<file path="config.mk">
export PLATFORM = asap7
export DESIGN_NAME = muldiv_sequencer
export DESIGN_NICKNAME = d
export VERILOG_FILES = /design/src/rtl/muldiv_sequencer.sv
export SDC_FILE = /design/constraint.sdc
export NUM_CORES = 1
export LEC_CHECK = 0
export BUFFER_PORTS_ARGS = -buffer_cell BUFx2_ASAP7_75t_R
export CAP_MARGIN = 20
export CORE_UTILIZATION = 45
export CORNER = BC
export CTS_BUF_LIST = BUFx16f_ASAP7_75t_R
export CTS_CLUSTER_DIAMETER = 50
export DETAILED_ROUTE_END_ITERATION = 8
export HOLD_SLACK_MARGIN = 2.0
export PLACE_DENSITY_LB_ADDON = 0.3
export SETUP_SLACK_MARGIN = 5.0
export SYNTH_ARGS = -nofsm -noshare
export SYNTH_HDL_FRONTEND = slang
export SYNTH_SLANG_ARGS = --single-unit
</file>
<file path="constraint.sdc">
# times in ps, capacitances in fF
create_clock -name clk -period 280 [get_ports clk]
set_input_delay 42 -clock clk [delete_from_list [all_inputs] [get_ports clk]]
set_output_delay 42 -clock clk [all_outputs]
set_load 2 [all_outputs]
</file>
<file path="src/rtl/muldiv_sequencer.sv">
// ============================================================================
//  muldiv_sequencer
//  Sequences the EX-stage pipelined multiplier and divider IPs: clock enables,
//  pipeline stall, result capture. Optional feature macro: DIVZERO_BYPASS_EN.
//  Revision: 1.0
// ============================================================================
`default_nettype none

module muldiv_sequencer #(
  parameter int MULT_LAT = 5,
  parameter int DIV_LAT  = 7
) (
  input  logic        clk,
  input  logic        rst_n,
  input  logic        req,
  input  logic [2:0]  func,
  input  logic [15:0] denom,
  input  logic [31:0] mult_result,
  input  logic [15:0] div_quotient,
  input  logic        hold,
  input  logic        flush,
  output logic        mult_ce,
  output logic        div_ce,
  output logic        ex_stall,
  output logic        done,
  output logic [15:0] result,
  output logic        divzero
);

  localparam logic [3:0] c_mult_lat = 4'(MULT_LAT);
  localparam logic [3:0] c_div_lat  = 4'(DIV_LAT);

  typedef enum logic [1:0] {
    S_IDLE = 2'd0,
    S_MULT = 2'd1,
    S_DIV  = 2'd2,
    S_DONE = 2'd3
  } state_t;

  state_t      r_state;
  logic [3:0]  r_cnt;
  logic [15:0] r_result;
  logic        r_divzero;

  logic w_live;
  logic w_acc_mul;
  logic w_acc_div;
  logic w_dz;
  logic w_unused_bits;

  // Reset and flush both mask every request seen this cycle.
  assign w_live    = rst_n && !flush;
  assign w_acc_mul = w_live && req && (func == 3'b000);
  assign w_acc_div = w_live && req && (func == 3'b001);

`ifdef DIVZERO_BYPASS_EN
  assign w_dz = (denom == 16'h0000);
`else
  assign w_dz = 1'b0;
`endif

  assign w_unused_bits = ^{mult_result[31:16], denom};

  always_comb begin
    mult_ce  = 1'b0;
    div_ce   = 1'b0;
    ex_stall = 1'b0;
    done     = 1'b0;
    if (w_live) begin
      case (r_state)
        S_IDLE: begin
          if (w_acc_mul) begin
            mult_ce  = 1'b1;
            ex_stall = 1'b1;
          end else if (w_acc_div) begin
            div_ce   = !w_dz;
            ex_stall = 1'b1;
          end
        end
        S_MULT: begin
          ex_stall = 1'b1;
          mult_ce  = !hold && (r_cnt != c_mult_lat);
        end
        S_DIV: begin
          ex_stall = 1'b1;
          div_ce   = !hold && (r_cnt != c_div_lat);
        end
        default: done = 1'b1;
      endcase
    end
  end

  always_ff @(posedge clk) begin
    if (!rst_n) begin
      r_state   <= S_IDLE;
      r_cnt     <= 4'd0;
      r_result  <= 16'h0000;
      r_divzero <= 1'b0;
    end else if (flush) begin
      r_state <= S_IDLE;
      r_cnt   <= 4'd0;
    end else begin
      case (r_state)
        S_IDLE: begin
          if (w_acc_mul) begin
            r_state   <= S_MULT;
            r_cnt     <= 4'd1;
            r_divzero <= 1'b0;
          end else if (w_acc_div) begin
            if (w_dz) begin
              r_state   <= S_DONE;
              r_cnt     <= 4'd0;
              r_result  <= 16'hFFFF;
              r_divzero <= 1'b1;
            end else begin
              r_state   <= S_DIV;
              r_cnt     <= 4'd1;
              r_divzero <= 1'b0;
            end
          end
        end
        S_MULT: begin
          if (!hold) begin
            if (r_cnt == c_mult_lat) begin
              r_state  <= S_DONE;
              r_cnt    <= 4'd0;
              r_result <= mult_result[15:0];
            end else begin
              r_cnt <= r_cnt + 4'd1;
            end
          end
        end
        S_DIV: begin
          if (!hold) begin
            if (r_cnt == c_div_lat) begin
              r_state  <= S_DONE;
              r_cnt    <= 4'd0;
              r_result <= div_quotient;
            end else begin
              r_cnt <= r_cnt + 4'd1;
            end
          end
        end
        default: begin
          // The instruction leaves EX only when downstream releases hold.
          if (!hold) begin
            r_state <= S_IDLE;
          end
        end
      endcase
    end
  end

  assign result  = r_result;
  assign divzero = r_divzero;

endmodule

`default_nettype wire

</file>
==> results of run 1 <==
[final timing paths]
kind,from,to,slack [ps],depth (start not counted)
worst max-delay path,r_state[0],div_ce,49,5
worst min-delay path,func[1],r_state[0],41,3
worst max register to register,r_state[0],result[11],55,6
worst min register to register,r_cnt[1],r_cnt[1],52,2
[final cells by class]
| type | instances | area share [%] |
|---|---|---|
| well taps | 48 | 5.322 |
| tie cells | 1 | 0.1663 |
| clock inverters | 1 | 0.2217 |
| multi-input cells | 118 | 44.51 |
| repair buffers | 62 | 17.57 |
| clock buffers | 3 | 3.659 |
| inverters | 25 | 4.157 |
| flip-flops and latches | 22 | 24.39 |
[layout by cell type (no fill, tap or decap)]
cell      Yosys  layout
NAND2x1      20      20
NOR3x1        1       1
AO21x1       20      20
AO33x2        1       1
BUFx16f       0       3
AO221x1       2       2
OR2x2         2       2
BUFx3         1       2
AO32x1        2       2
AND3x1       21      21
DFFHQNx1     22      22
OR3x1         4       4
NOR2x1        8       8
BUFx6f        3       1
OA211x2      16      16
OA21x2        5       5
INVx1        25      25
AOI211x1      1       1
OR4x1         2       2
AO22x1        2       2
XNOR2x1       1       1
TIELOx1       1       1
AO222x2       1       1
AND4x1        1       1
BUFx2         9      59
OAI21x1       1       1
AOI221x1      1       1
INVx2         0       1
AND2x2        6       6
[power by group]
part	internal (W)	switching, W
Clock	0.0000990	0.0000448
Combinational	0.0000168	0.0000123
Sequential	0.000120	0.000000580
[stage by stage]
stage                     area (um^2)  setup WS [ps]  power (W)  cells  hold WS [ps]
after global routing            26.30          41.68  0.0003004    280         40.43
final                           26.30          49.23  0.0002940    280         40.72
after detailed placement        25.28          57.26  0.0001530    276         51.87
after floorplan                 20.70          89.20  0.0001389    180         50.31
after CTS                       26.30          49.67  0.0002951    280         39.96
after global placement          25.28          57.93  0.0001528    276         51.54
[cell families (layout without fill, tap and decap cells)]
kind of cell / count (synthesis) / after routing / share of synthesized area (%)
other cells: 1 / 1 / 0.2113
xor+xnor: 1 / 1 / 0.8451
buf+inv: 39 / 91 / 12.25
flops: 22 / 22 / 30.99
compound gates: 52 / 52 / 27.68
simple gates: 65 / 65 / 28.03
[synthesized netlist by cell type (all sizes together)]
library cell and instances:
AND2 6, AND3 21, AND4 1, AO21 20
AO22 2, AO221 2, AO222 1, AO32 2
AO33 1, AOI211 1, AOI221 1, BUF 14
DFFHQN 22, INV 25, NAND2 20, NOR2 8
NOR3 1, OA21 5, OA211 16, OAI21 1
OR2 2, OR3 4, OR4 2, TIELO 1
XNOR2 1
[per-layer routing]
layer	up-vias	GRT usage (%)
M5	0	3.423
M1	719	-
M4	34	2.842
M7	-	0
M3	108	13.52
M2	867	15.72
M6	0	0
[critical path, stage by stage (launching register included)]
cell and delay, ps:
DFFHQNx1 59, INVx1 22, NOR2x1 18, AO33x2 31
AND2x2 14, BUFx2 15
[state kept, by name (all words and copies together), names as in the netlist]
name and count:
r_cnt 4, r_state 2, result 16
==> results.py, run 1 <==
metrics = {
    "floorplan": {
        "dieArea_um2": 77.12,
        "die_w_um": 8.782,
        "ios": 93,
        "die_h_um": 8.782,
        "core_area_um2": 43.74,
        "row_count": 24,
        "start_util_pct": 47.33,
    },
    "timing": {
        "post-route-period-util_pct": 82.42,
        "slew_headroom_pct": 73.53,
        "final-hold-violation-count": 0,
        "setup-tns-final_ps": 0,
        "finClkSkew_ps": 1.253,
        "finalMaxSlewViolations": 0,
        "worstMarginPinSlew_ps": 84.71,
        "grt_setup_unrepaired": "false",
        "min_period_ps": 230.8,
        "max_freq_mhz": 4333,
        "setup_viol": 0,
    },
    "finish": {
        "drive_above_1_share_pct": 41.81,
        "fillers": 274,
        "multi_input_area_um2": 11.71,
        "fin_nets": 305,
        "final_util_pct": 60.13,
        "register_area_um2": 6.415,
        "diodes": 0,
        "area_delta_synth_final_pct": 27.04,
    },
    "power_and_ir_drop": {
        "p_per_area_nw_per_um2": 11180,
        "p_leak_nw": 16.56,
        "peakVddDrop_mv": 3.661,
    },
    "route": {
        "avgRoutedWirePerCell_um": 1.554,
        "drc": 0,
        "drt-m2-wl_um": 171,
        "top_layer_used": "M5",
        "dr.pass1.iters": 4,
        "wl_um": 435,
        "wl_m4_um": 43,
        "wl_m3_um": 190,
        "viasPerCell": 6.171,
        "first_iter_violations": 48,
        "detail-route-antenna-nets": 0,
        "vias": 1728,
    },
    "placement": {
        "globalplace.congestion": 0.4965,
        "place.port_buffers": 59,
        "dpl.hpwl_um": 329.7,
    },
    "cts": {
        "clock_path_buffers": 2,
        "clk_latency_ps": 28,
        "cts.clk_slew.worst_paths_ps": 8,
        "postCtsSetupBuffers": 0,
        "cts_tree": "built",
        "cts_root_buf": "BUFx16f",
        "cts_buffers": 3,
        "post_cts_resized": 0,
        "clock-sinks": 22,
        "htreeDepth": 1,
        "hold_buffers": 0,
    },
    "job": {
        "cap_violations": 0,
    },
    "synth": {
        "ys_ff_latch": 22,
        "yosysWarnings": 1,
        "synth_area_um2": 20.70,
        "ys_seq_area_share_pct": 30.99,
        "postSynthCellCount": 180,
        "synth_area_leaders": "DFFHQNx1 31%, OA211x2 9.0%, AND3x1 8.9%",
        "yosys.area.top_type_share_pct": 30.99,
        "avgSynthCellArea_um2": 0.1150,
        "synth_cell_type_count": 28,
        "synth_top_cell_by_area": "DFFHQNx1",
        "synth_fp_nets": 252,
    },
    "grt": {
        "grt_first_pass_wirelength_um": 725,
        "grt_pass1_vias": 1744,
        "grt_max_degree": 33,
        "track_usage_pct": 7.250,
        "globalRoute.totalOverflow": 0,
    },
    "setup_path": {
        "cp-start-kind": "flop",
        "cp.arrival_ps": 189,
        "required_ps": 238,
        "crit_fanout": 9,
        "critical_path_class": "reg -> out",
        "crit_path_end_kind": "primary output",
    },
    "hold_path": {
        "hold_path_class": "in -> reg",
    },
    "status": {
        "run_status": "complete, no violations",
    },
}
Note: power is estimated with default switching activity, not from simulation.
==> inputs of run 2 (changes only) <==
==> constraint.sdc (replaced) <==
# times in ps, capacitances in fF
create_clock -name clk -period 220 [get_ports clk]
set_input_delay 33 -clock clk [delete_from_list [all_inputs] [get_ports clk]]
set_output_delay 33 -clock clk [all_outputs]
set_load 2 [all_outputs]
==> run 2 against run 1 <==
  * Sequential share of layout area down 0.42 points
  * Core utilization up 1.2 points
  * Sequential power up 27%
  * First-iteration DRC count up 19%
  * Critical path depth unchanged
  * Design area up 2.0%
  * Clock-buffer cell count unchanged
  * Critical path type unchanged
==> results.py, run 2 (same netlist as run 1, synthesis figures left out) <==
metrics = {
    "floorplan": {
        "die_h_um": 8.782,
        "core_area_um2": 43.74,
        "row_count": 24,
        "dieArea_um2": 77.12,
        "ios": 93,
        "start_util_pct": 47.33,
        "die_w_um": 8.782,
    },
    "route": {
        "wl_m4_um": 44,
        "wl_um": 462,
        "viasPerCell": 6.320,
        "first_iter_violations": 57,
        "detail-route-antenna-nets": 0,
        "drt-m2-wl_um": 183,
        "drc": 0,
        "wl_m3_um": 202,
        "vias": 1795,
        "dr.pass1.iters": 4,
        "avgRoutedWirePerCell_um": 1.627,
    },
    "finish": {
        "diodes": 0,
        "layout_commonest_cell": "BUFx2",
        "largest_reg_flops": 16,
        "fillers": 247,
        "drive_above_1_share_pct": 43.22,
        "fin_nets": 310,
        "mostFrequentLayoutCells": "59 x BUFx2, 25 x INVx1, 21 x AND3x1, 21 x DFFHQNx1",
        "area_delta_synth_final_pct": 29.57,
    },
    "timing": {
        "finClkSkew_ps": 1.324,
        "slew_headroom_pct": 72.97,
        "post-route-period-util_pct": 95.53,
        "final-hold-violation-count": 0,
        "grt_setup_unrepaired": "false",
        "setup_viol": 0,
        "fin_ws_ps": 9.824,
        "setup-tns-final_ps": 0,
        "finalMaxSlewViolations": 0,
        "worstMarginPinSlew_ps": 86.51,
        "max_freq_mhz": 4758,
        "min_period_ps": 210.2,
    },
    "setup_path": {
        "cp-start-kind": "flop",
        "critPathBufInv": 2,
        "crit_chain": "BUFx12f, AND2x2, AO33x2, AND2x2, BUFx2",
        "slowest_stage": "DFFHQNx2",
        "cp.arrival_ps": 177,
        "required_ps": 187,
        "critical_path_class": "reg -> out",
        "critPathTopFamily": "flip-flops",
        "max_stage_delay_ps": 50,
        "crit_path_end_kind": "primary output",
        "cpMostUsedCell": "AND2x2",
        "crit_fanout": 15,
    },
    "cts": {
        "clock-sinks": 22,
        "hold_buffers": 0,
        "cts.clk_slew.worst_paths_ps": 8,
        "cts_root_buf": "BUFx16f",
        "clk_latency_ps": 28,
        "clock_path_buffers": 2,
        "htreeDepth": 1,
        "cts_buffers": 3,
        "cts_tree": "built",
    },
    "grt": {
        "track_usage_pct": 7.157,
        "grt_pass1_vias": 1653,
        "globalRoute.totalOverflow": 0,
        "grt_first_pass_wirelength_um": 717,
        "grt_max_degree": 30,
    },
    "power_and_ir_drop": {
        "p_per_area_nw_per_um2": 13850,
        "p_leak_nw": 17.68,
        "peakVddDrop_mv": 4.128,
    },
    "placement": {
        "dp_slack_ps": 24.06,
        "dpl.hpwl_um": 337.9,
        "globalplace.congestion": 0.4940,
        "place.port_buffers": 59,
    },
    "job": {
        "cap_violations": 0,
    },
    "status": {
        "run_status": "complete, no violations",
    },
    "hold_path": {
        "hold_path_class": "in -> reg",
    },
}
[run 2: power by group]
part,leakage (nW),internal [W],total (W),switching (W)
sequential,3.68,0.000153,0.000154,0.000000612
clock,0.978,0.000125,0.000179,0.0000548
combinational,13.0,0.0000220,0.0000382,0.0000162
[run 2: worst reg2reg max path, delay by kind of cell (launching register included)]
family	cells	stage delay [ps]
buf+inv	1	28
flops	1	50
xor+xnor	1	27
simple gates	2	40
compound gates	2	46
[run 2: worst paths after layout]
kind | from | slack (ps) | cells after the start | endpoint
worst max-delay path | r_state[1] | 10 | 5 | div_ce
worst max register to register | r_state[1] | 21 | 6 | result[7]
worst min register to register | r_cnt[1] | 53 | 2 | r_cnt[1]
worst min-delay path | func[1] | 32 | 3 | r_state[0]
[run 2: layout make-up]
class                           instances  area [um^2]  area share [%]
Clock buffer                            3       0.9623           3.587
Tap cell                               48        1.400           5.217
Tie cell                                1      0.04374          0.1630
Multi-Input combinational cell        118        11.71           43.64
Inverter                               25        1.094           4.076
Sequential cell                        22        6.430           23.97
Timing Repair Buffer                   67        5.190           19.35
[run 2: repair_timing]
| item | in CTS | in global routing |
|---|---|---|
| setup buffers | 0 | 1 |
| resized for setup | 0 | 3 |
| endpoints found under the setup margin | 0 | 1 |
[run 2: through the flow]
| stage | utilization (%) | instance area, um^2 | hold WS (ps) | cells | total power (W) |
|---|---|---|---|---|---|
| 2_1_floorplan | - | 20.70 | 46.88 | 180 | 0.0001767 |
| 3_3_place_gp | 58.40 | 25.54 | 51.72 | 279 | 0.0001947 |
| 3_5_place_dp | 58.40 | 25.54 | 52.34 | 279 | 0.0001948 |
| 4_1_cts | 60.60 | 26.51 | 31.08 | 282 | 0.0003725 |
| 5_1_grt | 61.33 | 26.83 | 31.97 | 284 | 0.0003787 |
| 6_report | 61.33 | 26.83 | 31.88 | 284 | 0.0003716 |
[run 2: metal layers]
metal  global-route usage, %  vias to the layer above  share of wire, %
M1                         -                      728                 -
M2                     16.49                      910                40
M3                     12.61                      121                44
M4                     2.198                       36               9.5
M5                     3.872                        0               6.7
M6                         0                        0                 0
M7                         0                        -                 0
==> inputs of run 3 (changes only) <==
--- a/config.mk
+++ b/config.mk
@@ -7,7 +7,7 @@
 export LEC_CHECK = 0
 export BUFFER_PORTS_ARGS = -buffer_cell BUFx2_ASAP7_75t_R
 export CAP_MARGIN = 20
-export CORE_UTILIZATION = 45
+export CORE_UTILIZATION = 30
 export CORNER = BC
 export CTS_BUF_LIST = BUFx16f_ASAP7_75t_R
 export CTS_CLUSTER_DIAMETER = 50
@@ -15,6 +15,7 @@
 export HOLD_SLACK_MARGIN = 2.0
 export PLACE_DENSITY_LB_ADDON = 0.3
 export SETUP_SLACK_MARGIN = 5.0
+export SLEW_MARGIN = 20
 export SYNTH_ARGS = -nofsm -noshare
 export SYNTH_HDL_FRONTEND = slang
 export SYNTH_SLANG_ARGS = --single-unit
==> constraint.sdc (replaced) <==
# times in ps, capacitances in fF
create_clock -name clk -period 230 [get_ports clk]
set_input_delay 34.5 -clock clk [delete_from_list [all_inputs] [get_ports clk]]
set_output_delay 34.5 -clock clk [all_outputs]
set_load 2 [all_outputs]
==> run 3 against run 2 <==
  * Final cell count up 4.2%
  * Non-clock buffer count decreased by 1
  * Sequential cell count stayed put
  * Core utilization down 21 points
  * Sequential share of layout area down 0.23 points
  * Worst setup slack better by 0.38 ps
  * Largest power group unchanged
==> results.py, run 3 (same netlist as run 1, synthesis figures left out) <==
metrics = {
    "status": {
        "run_status": "complete, no violations",
    },
    "placement": {
        "globalplace.congestion": 0.5002,
        "place.port_buffers": 59,
        "dpl.hpwl_um": 350.6,
    },
    "timing": {
        "setup_viol": 0,
        "grt_setup_unrepaired": "false",
        "max_freq_mhz": 4550,
        "post-route-period-util_pct": 95.57,
        "finalMaxSlewViolations": 0,
        "worstMarginPinSlew_ps": 84.85,
        "final-hold-violation-count": 0,
        "setup-tns-final_ps": 0,
        "finClkSkew_ps": 1.762,
        "slew_headroom_pct": 73.49,
        "min_period_ps": 219.8,
    },
    "cts": {
        "cts_root_buf": "BUFx16f",
        "cts.clk_slew.worst_paths_ps": 10,
        "clock_path_buffers": 2,
        "clk_latency_ps": 29,
        "clock-sinks": 22,
        "cts_tree": "built",
        "htreeDepth": 1,
        "cts_buffers": 3,
    },
    "setup_path": {
        "cpMostUsedCell": "AND2x2",
        "slowest_stage": "DFFHQNx1",
        "startpoint": "r_state[1]",
        "critical_path_class": "reg -> out",
        "reg2reg_from": "r_cnt[0]",
        "max_stage_delay_ps": 44,
        "cp-start-kind": "flop",
        "crit_chain": "BUFx6f, AND2x2, AO33x2, AND2x2, BUFx2",
        "critPathTopFamily": "flip-flops",
        "cp.arrival_ps": 185,
        "required_ps": 196,
        "critPathBufInv": 2,
        "crit_path_end_kind": "primary output",
        "crit_fanout": 29,
    },
    "power_and_ir_drop": {
        "peakVddDrop_mv": 3.691,
        "power.internal_w": 0.0002887,
        "p_per_area_nw_per_um2": 13420,
        "p_clk_share_pct": 49.6,
        "combPwrFrac_pct": 10.0,
        "power.share.switching_pct": 20.61,
        "p_seq_share_pct": 40.4,
        "power.net_switching_w": 0.00007495,
        "p_leak_nw": 17.33,
        "power_w": 0.0003637,
    },
    "route": {
        "avgRoutedWirePerCell_um": 1.578,
        "first_iter_violations": 21,
        "wl_m3_um": 206,
        "vias": 1747,
        "drt-m2-wl_um": 200,
        "wl_um": 467,
        "detail-route-antenna-nets": 0,
        "wl_m4_um": 36,
        "top_layer_used": "M5",
        "viasPerCell": 5.902,
        "drc": 0,
        "dr.pass1.iters": 2,
    },
    "grt": {
        "track_usage_pct": 5.322,
        "grt_pass1_vias": 1656,
        "globalRoute.totalOverflow": 0,
        "grt_first_pass_wirelength_um": 747,
        "grt_max_degree": 33,
    },
    "floorplan": {
        "ios": 93,
        "start_util_pct": 30.94,
        "core_area_um2": 66.92,
        "dieArea_um2": 106.2,
        "die_w_um": 10.31,
        "die_h_um": 10.31,
        "row_count": 30,
    },
    "finish": {
        "layout_commonest_cell": "BUFx2",
        "drive_above_1_share_pct": 43.22,
        "largest_reg_flops": 16,
        "mostFrequentLayoutCells": "59 x BUFx2, 25 x INVx1, 21 x AND3x1, 21 x DFFHQNx1",
        "fin_nets": 309,
        "area_delta_synth_final_pct": 30.84,
        "diodes": 0,
    },
    "hold_path": {
        "hold_path.startpoint": "func[1]",
        "hold_path_class": "in -> reg",
    },
    "job": {
        "cap_violations": 0,
    },
}
-- run 3: final timing paths --
| kind | to | slack [ps] | depth (start not counted) |
|---|---|---|---|
| setup / recovery | div_ce | 10 | 5 |
| hold / removal | r_state[0] | 32 | 3 |
| setup reg to reg | result[13] | 37 | 6 |
| hold reg to reg | r_cnt[1] | 53 | 2 |
-- run 3: per-layer routing --
| metal | track usage [%] | up-vias |
|---|---|---|
| M7 | 0 | - |
| M6 | 0 | 0 |
| M5 | 2.492 | 0 |
| M4 | 1.609 | 28 |
| M3 | 9.686 | 94 |
| M2 | 12.24 | 898 |
| M1 | - | 727 |
-- run 3: power by group through the flow --
| stage | clock [W] | sequential (W) | combinational, W |
|---|---|---|---|
| floorplan | 0 | 0.000151 | 0.0000183 |
| detailed placement | 0 | 0.000151 | 0.0000358 |
| global route | 0.000185 | 0.000147 | 0.0000382 |
| global placement | 0 | 0.000151 | 0.0000357 |
| finish | 0.000180 | 0.000147 | 0.0000362 |
| CTS | 0.000181 | 0.000147 | 0.0000359 |
-- run 3: layout make-up --
class                           instances  area [um^2]
Clock buffer                            3       0.9623
Tap cell                               60        1.750
Inverter                               25        1.094
Sequential cell                        22        6.430
Fill cell                             374        39.83
Clock inverter                          1      0.07290
Tie cell                                1      0.04374
Multi-Input combinational cell        118        11.71
Timing Repair Buffer                   66        5.030
-- run 3: repair_timing --
item,CTS,global route
setup endpoints to repair,0,1
endpoints found under the hold margin,0,0
gates resized for setup,0,1
setup buffers,0,2
hold buffers,0,0
-- run 3: worst min-delay path, delay by kind of cell --
family	cells	cell delay [ps]
simple gates	1	14
compound gates	1	12
buf+inv	1	11
-- run 3: per-stage QoR --
step	utilization (%)	cells	setup WS, ps	area, um^2	hold WS [ps]
floorplan	-	180	39.20	20.70	48.38
global placement	38.65	290	32.61	25.86	51.97
detailed placement	38.65	290	34.31	25.86	52.52
CTS	40.20	294	7.765	26.90	32.20
global route	40.48	296	6.154	27.09	32.51
finish	40.48	296	10.20	27.09	31.84
